--- src/rtl/ballot_pkg.sv ---
// rtl/ballot_pkg.sv - shared ballot types, sizes and verdict decode for the collector and voter stage
package ballot_pkg;

    localparam int N_VOTERS = 4;

    typedef enum logic [1:0] {
        IDLE = 2'd0,
        REQ  = 2'd1,
        GAP  = 2'd2,
        HOLD = 2'd3
    } state_t;

    localparam logic [2:0] VERDICT_FAIL = 3'b100;
    localparam logic [2:0] VERDICT_TIE  = 3'b010;
    localparam logic [2:0] VERDICT_PASS = 3'b001;

    // Voter-stage decode: at most one yes fails, exactly two ties, three or more pass.
    function automatic logic [2:0] vote_verdict(input logic [N_VOTERS-1:0] votes);
        int unsigned yes_count;
        yes_count = 0;
        for (int i = 0; i < N_VOTERS; i++) begin
            yes_count = yes_count + 32'(votes[i]);
        end
        if (yes_count <= 1) begin
            return VERDICT_FAIL;
        end else if (yes_count == 2) begin
            return VERDICT_TIE;
        end
        return VERDICT_PASS;
    endfunction

endpackage

--- src/rtl/ballot_collector_if.sv ---
// rtl/ballot_collector_if.sv - voter polling and vote-vector handshake signals
interface ballot_collector_if;
    import ballot_pkg::*;

    logic                start;
    logic [N_VOTERS-1:0] req_o;
    logic                ack_i;
    logic                ballot_i;
    logic [N_VOTERS-1:0] votes_o;
    logic                votes_valid_o;
    logic                votes_ready_i;
    logic [N_VOTERS-1:0] absent_o;
    logic                busy_o;

    modport master (
        input  start,
        input  ack_i,
        input  ballot_i,
        input  votes_ready_i,
        output req_o,
        output votes_o,
        output votes_valid_o,
        output absent_o,
        output busy_o
    );

    modport slave (
        output start,
        output ack_i,
        output ballot_i,
        output votes_ready_i,
        input  req_o,
        input  votes_o,
        input  votes_valid_o,
        input  absent_o,
        input  busy_o
    );

endinterface

--- src/rtl/ballot_timer.sv ---
// rtl/ballot_timer.sv - clearable per-request timeout counter with terminal-count flag
module ballot_timer #(
    parameter int TIMEOUT = 8
) (
    input  logic clk,
    input  logic rst_n,
    input  logic clr,
    input  logic inc,
    output logic tc
);

    localparam int CW = (TIMEOUT > 1) ? $clog2(TIMEOUT) : 1;

    logic [CW-1:0] cnt;

    assign tc = (cnt == CW'(TIMEOUT - 1));

    // Holding at terminal count keeps the counter from wrapping even if clr arrives late.
    always_ff @(posedge clk or negedge rst_n) begin
        if (!rst_n) begin
            cnt <= '0;
        end else if (clr) begin
            cnt <= '0;
        end else if (inc && !tc) begin
            cnt <= cnt + 1'b1;
        end
    end

endmodule

--- src/rtl/ballot_collector.sv ---
// rtl/ballot_collector.sv - polls four voters with timeout and hands the vote vector to the voter stage
module ballot_collector
    import ballot_pkg::*;
#(
    parameter int TIMEOUT = 8
) (
    input  logic                clk,
    input  logic                rst_n,
    ballot_collector_if.master  bus
);

    state_t              state, state_n;
    logic [1:0]          idx, idx_n;
    logic [N_VOTERS-1:0] votes_q, votes_n;
    logic [N_VOTERS-1:0] absent_q, absent_n;
    logic [N_VOTERS-1:0] req_q;
    logic                valid_q;
    logic                busy_q;
    logic                timer_tc;
    logic                settled;

    ballot_timer #(
        .TIMEOUT (TIMEOUT)
    ) u_timer (
        .clk   (clk),
        .rst_n (rst_n),
        .clr   (state_n != REQ),
        .inc   (state == REQ),
        .tc    (timer_tc)
    );

    always_comb begin
        state_n  = state;
        idx_n    = idx;
        votes_n  = votes_q;
        absent_n = absent_q;
        settled  = 1'b0;
        case (state)
            IDLE: begin
                if (bus.start) begin
                    state_n  = REQ;
                    idx_n    = 2'd0;
                    votes_n  = '0;
                    absent_n = '0;
                end
            end
            REQ: begin
                // A late ack on the terminal cycle still counts as a real ballot.
                if (bus.ack_i) begin
                    votes_n[idx]  = bus.ballot_i;
                    absent_n[idx] = 1'b0;
                    settled       = 1'b1;
                end else if (timer_tc) begin
                    votes_n[idx]  = 1'b0;
                    absent_n[idx] = 1'b1;
                    settled       = 1'b1;
                end
                if (settled) begin
                    state_n = (idx == 2'(N_VOTERS - 1)) ? HOLD : GAP;
                end
            end
            GAP: begin
                idx_n   = idx + 2'd1;
                state_n = REQ;
            end
            HOLD: begin
                if (bus.votes_ready_i) begin
                    state_n = IDLE;
                end
            end
            default: begin
                state_n = IDLE;
            end
        endcase
    end

    // Outputs are registered from the next-state values so they line up with the state they describe.
    always_ff @(posedge clk or negedge rst_n) begin
        if (!rst_n) begin
            state    <= IDLE;
            idx      <= 2'd0;
            votes_q  <= '0;
            absent_q <= '0;
            req_q    <= '0;
            valid_q  <= 1'b0;
            busy_q   <= 1'b0;
        end else begin
            state    <= state_n;
            idx      <= idx_n;
            votes_q  <= votes_n;
            absent_q <= absent_n;
            req_q    <= (state_n == REQ) ? (N_VOTERS'(1) << idx_n) : '0;
            valid_q  <= (state_n == HOLD);
            busy_q   <= (state_n != IDLE);
        end
    end

    assign bus.req_o         = req_q;
    assign bus.votes_o       = votes_q;
    assign bus.absent_o      = absent_q;
    assign bus.votes_valid_o = valid_q;
    assign bus.busy_o        = busy_q;

endmodule

--- src/flat_wrapper.sv ---
// flat-port wrapper written by rule: the top's interface ports become plain ports
module ballot_collector_flat import ballot_pkg::*;
#(
    parameter int TIMEOUT = 8
)
  (clk, rst_n, bus_start, bus_ack_i, bus_ballot_i, bus_votes_ready_i, bus_req_o, bus_votes_o, bus_votes_valid_o, bus_absent_o, bus_busy_o);
  ballot_collector_if bus_i ();
  input  logic clk;
  input  logic rst_n;
  input wire logic [$bits(bus_i.start)-1:0] bus_start;
  input wire logic [$bits(bus_i.ack_i)-1:0] bus_ack_i;
  input wire logic [$bits(bus_i.ballot_i)-1:0] bus_ballot_i;
  input wire logic [$bits(bus_i.votes_ready_i)-1:0] bus_votes_ready_i;
  output wire logic [$bits(bus_i.req_o)-1:0] bus_req_o;
  output wire logic [$bits(bus_i.votes_o)-1:0] bus_votes_o;
  output wire logic [$bits(bus_i.votes_valid_o)-1:0] bus_votes_valid_o;
  output wire logic [$bits(bus_i.absent_o)-1:0] bus_absent_o;
  output wire logic [$bits(bus_i.busy_o)-1:0] bus_busy_o;
  assign bus_i.start = bus_start;
  assign bus_i.ack_i = bus_ack_i;
  assign bus_i.ballot_i = bus_ballot_i;
  assign bus_i.votes_ready_i = bus_votes_ready_i;
  assign bus_req_o = bus_i.req_o;
  assign bus_votes_o = bus_i.votes_o;
  assign bus_votes_valid_o = bus_i.votes_valid_o;
  assign bus_absent_o = bus_i.absent_o;
  assign bus_busy_o = bus_i.busy_o;
  ballot_collector #(.TIMEOUT(TIMEOUT)) u_core (.clk(clk), .rst_n(rst_n), .bus(bus_i));
endmodule
--- config.mk ---
export PLATFORM = asap7
export DESIGN_NAME = ballot_collector_flat
export DESIGN_NICKNAME = d
export VERILOG_FILES = /design/src/rtl/ballot_pkg.sv /design/src/rtl/ballot_collector_if.sv /design/src/rtl/ballot_timer.sv /design/src/rtl/ballot_collector.sv /design/src/flat_wrapper.sv
export SDC_FILE = /design/constraint.sdc
export NUM_CORES = 1
export LEC_CHECK = 0
export ABC_AREA = 1
export BUFFER_PORTS_ARGS = -buffer_cell BUFx2_ASAP7_75t_R
export CORE_MARGIN = 3
export CORE_UTILIZATION = 55
export CORNER = TC
export DETAILED_ROUTE_END_ITERATION = 10
export PLACE_DENSITY_LB_ADDON = 0.3
export SETUP_SLACK_MARGIN = 30.0
export SKIP_CTS_REPAIR_TIMING = 1
export SYNTH_ARGS = -nofsm -noshare
export SYNTH_HDL_FRONTEND = slang
export SYNTH_SLANG_ARGS = --single-unit
--- constraint.sdc ---
# times in ps, capacitances in fF
create_clock -name clk -period 320 [get_ports clk]
set_input_delay 16 -clock clk [delete_from_list [all_inputs] [get_ports clk]]
set_output_delay 16 -clock clk [all_outputs]
set_load 0.5 [all_outputs]
## After elaboration in Yosys (flattened, before gate mapping)

Index checks and enable logic that the tools add are counted.

- Flip-flop bits (word level): 21
- Latch bits: 0
- Memory bits (writable): 0
- Memory bits (read-only): 0
- Bits of input ports: 6
- Logic and storage cells: 58
- Memories kept: 0

- Add/subtract/negate cells: 2
- Multiply operators: 0
- Divide/modulo/power cells: 0
- Magnitude comparators: 2
- Equal/unequal tests: 10
- Shift-type cells: 1
- Multiplexer cells: 23
- Bitwise logic cells: 4
- Reduce and logical (&&, ||, !) cells: 8

Operator list:

| cell | count |
|---|---|
| $mux 4 | 6 |
| $pmux 4 s2 | 2 |
| $and 4x4->4 | 2 |
| $eq 2x2->1 const B | 4 |
| $mux 2 | 4 |
| $pmux 2 s4 | 1 |
| $mux 3 | 2 |
| $reduce_bool 2->1 | 3 |
| $mux 1 | 5 |
| $bwmux 4 | 1 |
| $eq 2x1->1 const B | 2 |
| $not 4->4 | 1 |
| $or 4x4->4 | 1 |
| $pmux 2 s2 | 1 |
| $shl 1x2->4 const A | 1 |
| $add 3x1->3 const B | 1 |
| $eq 3x3->1 const B | 1 |
| $lt 2x3->1 const B | 1 |
| $ne 3x2->1 const B | 1 |
| $reduce_and 3->1 | 1 |
| $add 2x1->2 const B | 1 |
| $demux 1 s2 | 1 |
| $ge 2x1->1 const B | 1 |
| $logic_and 1x1->1 | 2 |
| other kinds (4) | 4 |

## Depth between registers and ports, before layout

Gate-level depths: netlist of run 1.

- Depth after elaboration: 9
- Gate-level depth with buffers: 8
- Gate-level depth less buffers: 7

## Cells and area by module

A second synthesis of run 1 with hierarchy kept.

- Cell total of the unflattened synthesis: 156
- Area total of the unflattened synthesis: 20.091 um^2

Modules (own cells, without submodules):

| module | times used | cells each | area an instance (um^2) |
|---|---|---|---|
| ballot_collector | 1 | 137 | 17.481 |
| ballot_timer | 1 | 19 | 2.610 |

## Worst setup path after synthesis of run 1

Ideal clock, no wire load.

- Kind: register to register
- Start point: register u_core.state[1]
- End point: register u_core.req_q[0] (netlist: u_core.bus.req_o[0])
- Library setup time: 27.9 ps
- Arrival time: 211.2 ps
- Required time: 292.1 ps
- Path slack: 80.9 ps
- Stages on the path, launching flop included: 8
- Buffers on the path: 1
- Path through: DFFASRHQNx1 -> INVx4 -> OAI21x1 -> OA21x2 -> BUFx3 -> INVx1 -> NAND2x1 -> NOR2x1

- Longest elaborated chain between the ends: 4

RTL lines:

| what | line | source |
|---|---|---|
| start, declared | ballot_collector.sv:12 | `state_t state, state_n;` |
| start signal, assigned | ballot_collector.sv:88 | `state <= state_n;` |
| $eq 2x2->1 or $logic_not 2->1 (tied branches) | ballot_collector.sv:38 | `case (state)` |
| $pmux 2 s2 * | ballot_collector.sv:38 |  |
| via u_core.idx_n[0] | ballot_collector.sv:13 | `logic [1:0] idx, idx_n;` |
| $shl 1x2->4 * | ballot_collector.sv:92 | `req_q <= (state_n == REQ) ? (N_VOTERS'(1) << idx_n) : '0;` |
| $mux 4 * | ballot_collector.sv:92 |  |
| end signal, assigned | ballot_collector.sv:92 |  |
| end, declared | ballot_collector.sv:16 | `logic [N_VOTERS-1:0] req_q;` |

Mark *: on every way through the listed nets, which the timed path passes. The rest lies on a longest branch.
A chain may end at the register's enable or synchronous reset.

## Worst setup path in the final report of run 1

- Start point: register u_core.state[1]
- End point: register u_core.votes_q[0] (netlist: u_core.bus.votes_o[0])

- Longest elaborated chain between the ends: 3

RTL lines:

| what | line | source |
|---|---|---|
| $eq 2x1->1 or $logic_not 2->1 (tied branches) | ballot_collector.sv:38 |  |
| $ne 3x2->1 (no source line), or another cell as far along | -- |  |
| $reduce_and 3->1 (no source line) | -- |  |
| end signal, assigned | ballot_collector.sv:90 | `votes_q <= votes_n;` |
| end, declared | ballot_collector.sv:14 | `logic [N_VOTERS-1:0] votes_q, votes_n;` |

Several ways; a longest one is shown, not always the timed one.

==> flow_metrics.py, run 1 <==
metrics = {
    "outcome": {
        "outcome": "finished, final reports clean",
    },
    "floorplanning": {
        "die_w_um": 12.1,
        "initial_utilization": 0.592,
        "core-area_sq_um": 34.3,
        "die_area_sq_um": 146,
        "core.rowCount": 21,
        "ios": 20,
        "chipHeight_um": 12.1,
    },
    "critical_path": {
        "cp-start-kind": "flop",
        "path_buf_inv": 1,
        "rr_worst_depth": 5,
        "slowest_delay_ps": 91,
        "critPathMaxFanout": 10,
        "cp.arrival_ps": 291,
        "critPathKind": "reg2reg",
        "crit_cells": 5,
        "endpoint_kind": "flop",
        "slowest_stage": "DFFASRHQNx1",
        "cp.required_ps": 350,
        "critical_path.top_delay_family": "flip-flops",
        "crit_path_cell_trace": "INVx4, NOR2x2, AOI21x1, OAI21x1, NAND2x1",
    },
    "routing": {
        "num_vias": 1359,
        "drt_iter0_markers": 19,
        "drt_first_pass_iters": 2,
        "ant_nets": 0,
        "drc": 0,
        "finalWirelength_um": 368,
        "wire_per_inst_um": 1.50,
        "post_drt_via_cell_ratio": 5.52,
    },
    "cts": {
        "numCtsBuffers": 3,
        "cts_tree": "done",
        "clkLatencyLatePin_ps": 48,
        "clk_path_buf_depth": 2,
        "path_clk_slew_ps": 37,
        "root_buffer": "BUFx2",
        "clock_sinks": 21,
        "htree_levels": 1,
    },
    "layout": {
        "nFillCells": 198,
        "drive_above_1_share": 0.211,
        "nets": 211,
        "stdcell_count": 246,
        "antenna_cells": 0,
        "syn_to_final_growth_pct": 19.1,
    },
    "yosys": {
        "ys_seq_elements": 21,
        "syn_inst": 161,
        "netlist_top_cells_area": "DFFASRHQNx1 (39%), NAND2x1 (12%), NOR2x1 (9.5%), OAI21x1 (9.2%), INVx1 (6.2%)",
        "yosys.area.top_type": "DFFASRHQNx1",
        "syn-cell-area_sq_um": 20.3,
        "seq_area_frac_synth": 0.392,
        "ys_warn_count": 1,
        "synth_cell_type_count": 20,
        "syn_area_per_cell_sq_um": 0.126,
        "synth_top_area_frac": 0.392,
    },
    "timing": {
        "slew_violations": 0,
        "finalSetupViolations": 0,
        "slew_headroom": 0.658,
        "skew_ps": 3.99,
        "finalHoldViolations": 0,
        "period_minus_slack_ps": 261,
        "fin_crit_sh": 0.815,
        "fmax_mhz": 3830,
        "tightest_slew_ps": 109,
        "finalSetupTns_ps": 0,
        "rsz0062_at_grt": "no",
    },
    "global_route": {
        "use_m2": 0.0662,
        "grtUsagem4": 0.0174,
        "grt_pass1_vias": 1326,
        "grt_pass1_wl_um": 615,
        "use_m3": 0.0627,
        "track_usage": 0.0316,
        "grt_max_degree": 22,
        "busiest_layer": "M2",
        "grt_overflow_total": 0,
    },
    "pwr": {
        "swShare": 0.508,
        "clkPwrFrac": 0.110,
        "ir_drop_v": 0.00491,
        "p_int_mw": 0.210,
        "pwr-share-comb": 0.582,
        "netSwitchingPower_mw": 0.217,
        "power_density_mw_per_mm2": 17700,
        "sequentialPowerShare": 0.308,
        "leakagePower_nw": 15.6,
    },
    "flow_run": {
        "max-cap-violations": 0,
    },
    "placed_design": {
        "portBuffers": 19,
        "gp_congestion": 0.482,
        "placed_cells": 239,
        "dp_hpwl_um": 306,
    },
    "hold_path": {
        "min_path_type": "in2async",
    },
}
## worst paths after layout
path	from	to	slack, ps
max	u_core.state[1]	u_core.bus.votes_o[0]	59
min	rst_n	u_core.bus.absent_o[3]	5
max reg2reg	u_core.state[1]	u_core.bus.votes_o[0]	59
min reg2reg	u_core.bus.absent_o[0]	u_core.bus.absent_o[0]	66
max in group asynchronous	rst_n	u_core.u_timer.cnt[0]	290
min in group clk	bus_votes_ready_i	u_core.state[0]	14
## per-stage QoR
stage / area, sq um / hold WS (ps) / setup WS (ps) / power [mW] / utilization
2_1_floorplan: 21.2 / -5.16 / 80.9 / 0.350 / -
3_3_place_gp: 23.5 / 32.8 / 69.2 / 0.380 / 0.687
3_5_place_dp: 23.5 / 32.5 / 64.1 / 0.385 / 0.687
4_1_cts: 24.0 / -26.8 / 59.6 / 0.431 / 0.699
5_1_grt: 24.2 / 6.02 / 48.7 / 0.450 / 0.705
6_report: 24.2 / 5.19 / 59.1 / 0.428 / 0.705
## synthesized netlist by cell type
cell type     n
BUFx2         1
DFFASRHQNx1  21
OA21x2        2
OAI21x1      16
INVx1        29
AOI21x1      10
NOR2x2        3
INVx2         4
TIEHIx1       1
NAND2x1      27
NAND3x1       6
AO21x1        6
BUFx3         3
INVx4         1
NOR3x1        1
OR2x2         1
XOR2x2        1
AND3x1        2
NOR2x1       22
AND2x2        4
## power by group through the flow
| stage | clock network, mW | logic, mW | registers [mW] |
|---|---|---|---|
| after floorplan | 0 | 0.224 | 0.126 |
| after global placement | 0 | 0.247 | 0.133 |
| after detailed placement | 0 | 0.251 | 0.135 |
| after CTS | 0.0479 | 0.251 | 0.132 |
| after global routing | 0.0500 | 0.266 | 0.134 |
| final | 0.0470 | 0.249 | 0.132 |
## placed cells by master (no fill, tap or decap)
cell,netlist,layout
AND2x2,4,4
AND3x1,2,2
AO21x1,6,6
AOI21x1,10,10
BUFx10,0,1
BUFx2,1,25
BUFx3,3,1
DFFASRHQNx1,21,21
INVx1,29,29
INVx2,4,4
INVx4,1,1
NAND2x1,27,27
NAND3x1,6,6
NOR2x1,22,22
NOR2x2,3,3
NOR3x1,1,1
OA21x2,2,2
OAI21x1,16,16
OR2x2,1,1
TIEHIx1,1,21
XOR2x2,1,1
## registers in the layout, indices dropped and copies added, names as in the netlist
name,cells
u_core.bus.req_o,4
u_core.bus.absent_o,4
u_core.state,2
u_core.bus.votes_o,4
u_core.u_timer.cnt,3
u_core.bus.votes_valid_o,1
u_core.bus.busy_o,1
u_core.idx,2
## cell type report
type,instances,area (sq um),area share
timing repair buffer,23,1.69,0.0699
sequential,21,7.96,0.329
inverter,34,1.59,0.0657
clock buffer,4,0.423,0.0175
multi-input combinational,101,10.4,0.429
tie,21,0.919,0.0380
tap,42,1.22,0.0506
## tightest hold or removal path, delay by kind of cell
kind | cells | cell delay (ps)
buffers and inverters | 3 | 76
## metal layers
| metal | routed length, um | part of all wire |
|---|---|---|
| M7 | 0 | 0 |
| M2 | 133 | 0.36 |
| M5 | 7 | 0.019 |
| M4 | 43 | 0.12 |
| M6 | 0 | 0 |
| M3 | 184 | 0.50 |
## cells by family after synthesis
group	share of synthesized area
buf+inv	0.0948
other cells	0.00215
simple gates	0.318
flops	0.392
xor+xnor	0.00790
compound gates	0.185
(Power assumes the default switching activity.)
==> run 2, diff against run 1 <==
--- a/config.mk
+++ b/config.mk
@@ -8,7 +8,7 @@
 export ABC_AREA = 1
 export BUFFER_PORTS_ARGS = -buffer_cell BUFx2_ASAP7_75t_R
 export CORE_MARGIN = 3
-export CORE_UTILIZATION = 55
+export CORE_UTILIZATION = 52
 export CORNER = TC
 export DETAILED_ROUTE_END_ITERATION = 10
 export PLACE_DENSITY_LB_ADDON = 0.3
==> constraint.sdc (replaced) <==
# times in ps, capacitances in fF
create_clock -name clk -period 216 [get_ports clk]
set_input_delay 10.8 -clock clk [delete_from_list [all_inputs] [get_ports clk]]
set_output_delay 10.8 -clock clk [all_outputs]
set_load 0.5 [all_outputs]
==> run 2 against run 1 <==
The run now ends with negative setup slack unresolved. Non-clock buffer count rose by 30. Power up 82%. Worst setup slack lost 61 ps. Global-route usage increased by 0.21 points. Critical path depth grew 2. Largest cell class unchanged.
==> flow_metrics.py, run 2 (synthesized netlist as in run 1, its figures left out) <==
metrics = {
    "layout": {
        "drive_above_1_share": 0.368,
        "final_cell_mix": "BUFx2 (26), NAND2x1 (23), INVx1 (22), NOR2x1 (22)",
        "antenna_cells": 0,
        "layout_commonest_cell": "BUFx2",
        "syn_to_final_growth_pct": 36.7,
        "stdcell_count": 278,
        "nets": 241,
    },
    "global_route": {
        "grt_pass1_wl_um": 658,
        "grt_pass1_vias": 1420,
        "grt_overflow_total": 0,
        "grt_max_degree": 22,
        "track_usage": 0.0337,
    },
    "pwr": {
        "ir_drop_v": 0.00923,
        "power_density_mw_per_mm2": 28100,
        "leakagePower_nw": 21.0,
    },
    "critical_path": {
        "endpoint_kind": "flop",
        "r2r_end": "u_core.bus.votes_o[0]",
        "critPathMaxFanout": 4,
        "cp.arrival_ps": 250,
        "crit_start": "u_core.u_timer.cnt[1]",
        "rr_worst_depth": 7,
        "critPathKind": "reg2reg",
        "r2r-start": "u_core.u_timer.cnt[1]",
        "cp-start-kind": "flop",
        "r2r_setup_slack_ps": -2,
        "cp.required_ps": 248,
    },
    "cts": {
        "root_buffer": "BUFx2",
        "clkLatencyLatePin_ps": 50,
        "clk_path_buf_depth": 2,
        "path_clk_slew_ps": 41,
        "clock_sinks": 21,
        "numCtsBuffers": 3,
        "htree_levels": 1,
        "cts_tree": "done",
    },
    "timing": {
        "tightest_slew_ps": 90.5,
        "period_minus_slack_ps": 218,
        "slew_violations": 0,
        "skew_ps": 5.36,
        "finalSetupTns_ps": -8.20,
        "slew_headroom": 0.717,
        "fmax_mhz": 4580,
        "timing.final.ws_setup_ps": -2.20,
        "finalSetupViolations": 6,
        "finalHoldViolations": 0,
        "fin_crit_sh": 1.01,
        "rsz0062_at_grt": "yes",
    },
    "routing": {
        "finalWirelength_um": 408,
        "num_vias": 1465,
        "drt_first_pass_iters": 2,
        "drt_iter0_markers": 22,
        "drc": 0,
        "wire_per_inst_um": 1.47,
        "ant_nets": 0,
        "post_drt_via_cell_ratio": 5.27,
    },
    "placed_design": {
        "dp_hpwl_um": 341,
        "dp_slack_ps": -5.95,
        "gp_congestion": 0.472,
        "portBuffers": 19,
        "placed_cells": 264,
    },
    "floorplanning": {
        "initial_utilization": 0.551,
        "core.rowCount": 22,
        "core-area_sq_um": 36.9,
        "die_area_sq_um": 150,
        "die_w_um": 12.2,
        "chipHeight_um": 12.2,
        "ios": 20,
    },
    "hold_path": {
        "min_from": "bus_votes_ready_i",
        "whs_endpoint": "u_core.state[0]",
        "min_path_type": "in2reg",
        "hold_path_depth": 4,
    },
    "outcome": {
        "violations": "negative setup slack",
        "outcome": "complete, but fails checks",
    },
    "flow_run": {
        "max-cap-violations": 0,
    },
}
==> run 2: changes by cell type in the layout (fill, tap and decap cells not counted), sizes merged <==
cell  before  now
BUF       27   56
INV       34   35
==> run 2: worst max path at each step <==
stage | to | cells after the start
finish | u_core.bus.votes_o[0] | 7
global route | u_core.bus.votes_o[2] | 7
CTS | u_core.u_timer.cnt[2] | 7
detailed placement | u_core.u_timer.cnt[2] | 6
global placement | u_core.bus.req_o[0] | 6
floorplan | u_core.bus.req_o[0] | 6
==> run 2: critical path, stage by stage, from the launching register on <==
cell and delay, ps:
DFFASRHQNx1 74, INVx1 18, NAND2x1 18, OAI21x1 15, AOI21x1 21, BUFx3 27
OAI21x1 12, NAND2x1 13
==> run 2: power breakdown <==
group	switching [mW]	internal [mW]	total [mW]
Combinational	0.310	0.242	0.552
Sequential	0.0217	0.150	0.172
Clock	0.0392	0.0167	0.0559
==> run 2: metal layers <==
layer	wire (um)	global-route usage
M2	134	0.0656
M3	223	0.0721
M4	29	0.0112
M5	21	0.0135
M6	0	0
M7	0	0
==> run 2: stage by stage <==
stage / power (mW) / utilization / hold WS [ps] / instance area [sq um]
floorplan: 0.536 / - / -10.4 / 21.5
global placement: 0.666 / 0.708 / 27.3 / 26.1
detailed placement: 0.678 / 0.708 / 28.6 / 26.1
CTS: 0.733 / 0.717 / -34.5 / 26.4
global route: 0.815 / 0.753 / 3.63 / 27.8
finish: 0.780 / 0.753 / 4.77 / 27.8
==> run 2: layout make-up <==
| type | count | area, sq um |
|---|---|---|
| Multi-Input combinational cell | 101 | 10.8 |
| Clock inverter | 1 | 0.0875 |
| Sequential cell | 21 | 7.96 |
| Timing Repair Buffer | 53 | 4.83 |
| Clock buffer | 3 | 0.219 |
| Fill cell | 176 | 9.13 |
| Tie cell | 21 | 0.919 |
| Tap cell | 44 | 1.28 |
| Inverter | 34 | 1.71 |
==> run 3, diff against run 2 <==
--- a/config.mk
+++ b/config.mk
@@ -7,8 +7,10 @@
 export LEC_CHECK = 0
 export ABC_AREA = 1
 export BUFFER_PORTS_ARGS = -buffer_cell BUFx2_ASAP7_75t_R
+export CELL_PAD_IN_SITES_DETAIL_PLACEMENT = 2
+export CELL_PAD_IN_SITES_GLOBAL_PLACEMENT = 2
 export CORE_MARGIN = 3
-export CORE_UTILIZATION = 52
+export CORE_UTILIZATION = 34
 export CORNER = TC
 export DETAILED_ROUTE_END_ITERATION = 10
 export PLACE_DENSITY_LB_ADDON = 0.3
==> run 3 against run 2 <==
The flow still finishes with violations (negative setup slack). Power rose by 3.4%. Worst setup slack got worse by 2.5 ps. First-iteration DRC count rose by 120%. Non-clock buffer count fell by 3. Clock skew rose by 0.23 ps. Worst hold slack got worse by 3.5 ps. Sequential share of layout area fell by 0.37 points. Sequential power barely moved. Global-route usage fell by 0.25 points. Clock-buffer cell count rose by 1. Routed wire length rose by 22%. Largest power group unchanged.
==> flow_metrics.py, run 3 (synthesized netlist as in run 1, its figures left out) <==
metrics = {
    "outcome": {
        "outcome": "complete, but fails checks",
        "violations": "negative setup slack",
    },
    "timing": {
        "slew_violations": 0,
        "finalHoldViolations": 0,
        "tightest_slew_ps": 96.9,
        "skew_ps": 5.59,
        "slew_headroom": 0.697,
        "rsz0062_at_grt": "yes",
        "finalSetupTns_ps": -40.2,
        "period_minus_slack_ps": 221,
        "finalSetupViolations": 16,
        "timing.final.ws_setup_ps": -4.73,
        "fin_hold_ws_ps": 1.24,
        "fmax_mhz": 4530,
        "fin_crit_sh": 1.02,
    },
    "placed_design": {
        "dp_slack_ps": -15.2,
        "placed_cells": 276,
        "gp_congestion": 0.530,
        "portBuffers": 19,
        "dp_hpwl_um": 401,
    },
    "global_route": {
        "use_m2": 0.0579,
        "grt_pass1_wl_um": 774,
        "grt_overflow_total": 0,
        "grtUsagem4": 0.0113,
        "use_m3": 0.0728,
        "track_usage": 0.0312,
        "grt_pass1_vias": 1615,
        "busiest_layer": "M3",
        "grt_max_degree": 22,
    },
    "routing": {
        "drt_first_pass_iters": 2,
        "wire_per_inst_um": 1.74,
        "wl_m3_um": 283,
        "ant_nets": 0,
        "finalWirelength_um": 496,
        "post_drt_via_cell_ratio": 5.29,
        "route.m4.wl_um": 18,
        "wl_m2_um": 181,
        "drt_iter0_markers": 48,
        "drc": 0,
        "num_vias": 1507,
    },
    "layout": {
        "layout_commonest_cell": "BUFx2",
        "nets": 238,
        "nFillCells": 391,
        "stdcell_count": 285,
        "antenna_cells": 0,
        "syn_to_final_growth_pct": 38.5,
        "final_cell_mix": "BUFx2 (25), NAND2x1 (23), INVx1 (21), DFFASRHQNx1 (21), TIEHIx1 (21)",
        "drive_above_1_share": 0.377,
    },
    "critical_path": {
        "rr_worst_depth": 8,
        "endpoint": "u_core.bus.req_o[0]",
        "r2r-start": "u_core.state[1]",
        "r2r_setup_slack_ps": -5,
        "cp.arrival_ps": 256,
        "endpoint_kind": "flop",
        "critPathMaxFanout": 7,
        "cp-start-kind": "flop",
        "crit_start": "u_core.state[1]",
        "critPathKind": "reg2reg",
        "r2r_end": "u_core.bus.req_o[0]",
        "cp.required_ps": 252,
    },
    "floorplanning": {
        "ios": 20,
        "core.rowCount": 27,
        "die_w_um": 13.7,
        "initial_utilization": 0.363,
        "chipHeight_um": 13.7,
        "die_area_sq_um": 188,
        "core-area_sq_um": 55.9,
    },
    "pwr": {
        "leakagePower_nw": 21.2,
        "ir_drop_v": 0.00526,
        "power_mw": 0.806,
        "power_density_mw_per_mm2": 28700,
    },
    "cts": {
        "root_buffer": "BUFx2",
        "clock_sinks": 21,
        "numCtsBuffers": 3,
        "clkLatencyLatePin_ps": 50,
        "htree_levels": 1,
        "path_clk_slew_ps": 44,
        "clk_path_buf_depth": 2,
        "cts_tree": "done",
    },
    "hold_path": {
        "min_path_type": "in2reg",
        "min_from": "bus_start",
    },
    "flow_run": {
        "max-cap-violations": 0,
    },
}
## run 3: changes by cell type in the layout (fill, tap and decap cells not counted), sizes merged
cell	before	now
BUF	56	54
INV	35	34
## run 3: how the worst min path moves through the flow
stage,cells past startpoint,to,slack (ps)
floorplan,0,u_core.bus.absent_o[0],-10
global placement,1,u_core.bus.votes_o[2],28
detailed placement,1,u_core.bus.votes_o[2],29
CTS,1,u_core.bus.votes_o[2],-34
global route,3,u_core.idx[0],1
finish,3,u_core.idx[0],1
## run 3: routing by layer
layer / part of all wire / up-vias
M7: 0 / -
M6: 0 / 0
M5: 0.026 / 0
M4: 0.036 / 19
M3: 0.57 / 32
M2: 0.36 / 852
M1: - / 604
## run 3: metrics by stage
step	util	instance area, sq um
after CTS	0.484	27.1
final	0.503	28.1
after global placement	0.477	26.7
after global routing	0.503	28.1
after detailed placement	0.477	26.7
after floorplan	-	21.5
## run 3: critical path, cell delays in order (launching register included)
cell and delay [ps]:
DFFASRHQNx1 69, BUFx3 27, INVx4 11, OAI21x1 17, OA21x2 26, INVx2 9, OAI21x1 10, BUFx6f 25
NOR2x1 12
## run 3: area by class of cell
type / count / area, sq um / area share
multi-input cells: 101 / 11.0 / 0.391
flip-flops and latches: 21 / 7.96 / 0.283
repair buffers: 50 / 4.52 / 0.161
inverters: 34 / 1.74 / 0.0617
well taps: 54 / 1.57 / 0.0560
tie cells: 21 / 0.919 / 0.0327
clock buffers: 4 / 0.423 / 0.0150
## run 3: report_power, final
group          leakage [nW]  switching, mW  total (mW)  internal, mW
sequential             3.22         0.0219       0.172         0.150
clock                 0.512         0.0393      0.0731        0.0338
combinational          17.4          0.323       0.561         0.238
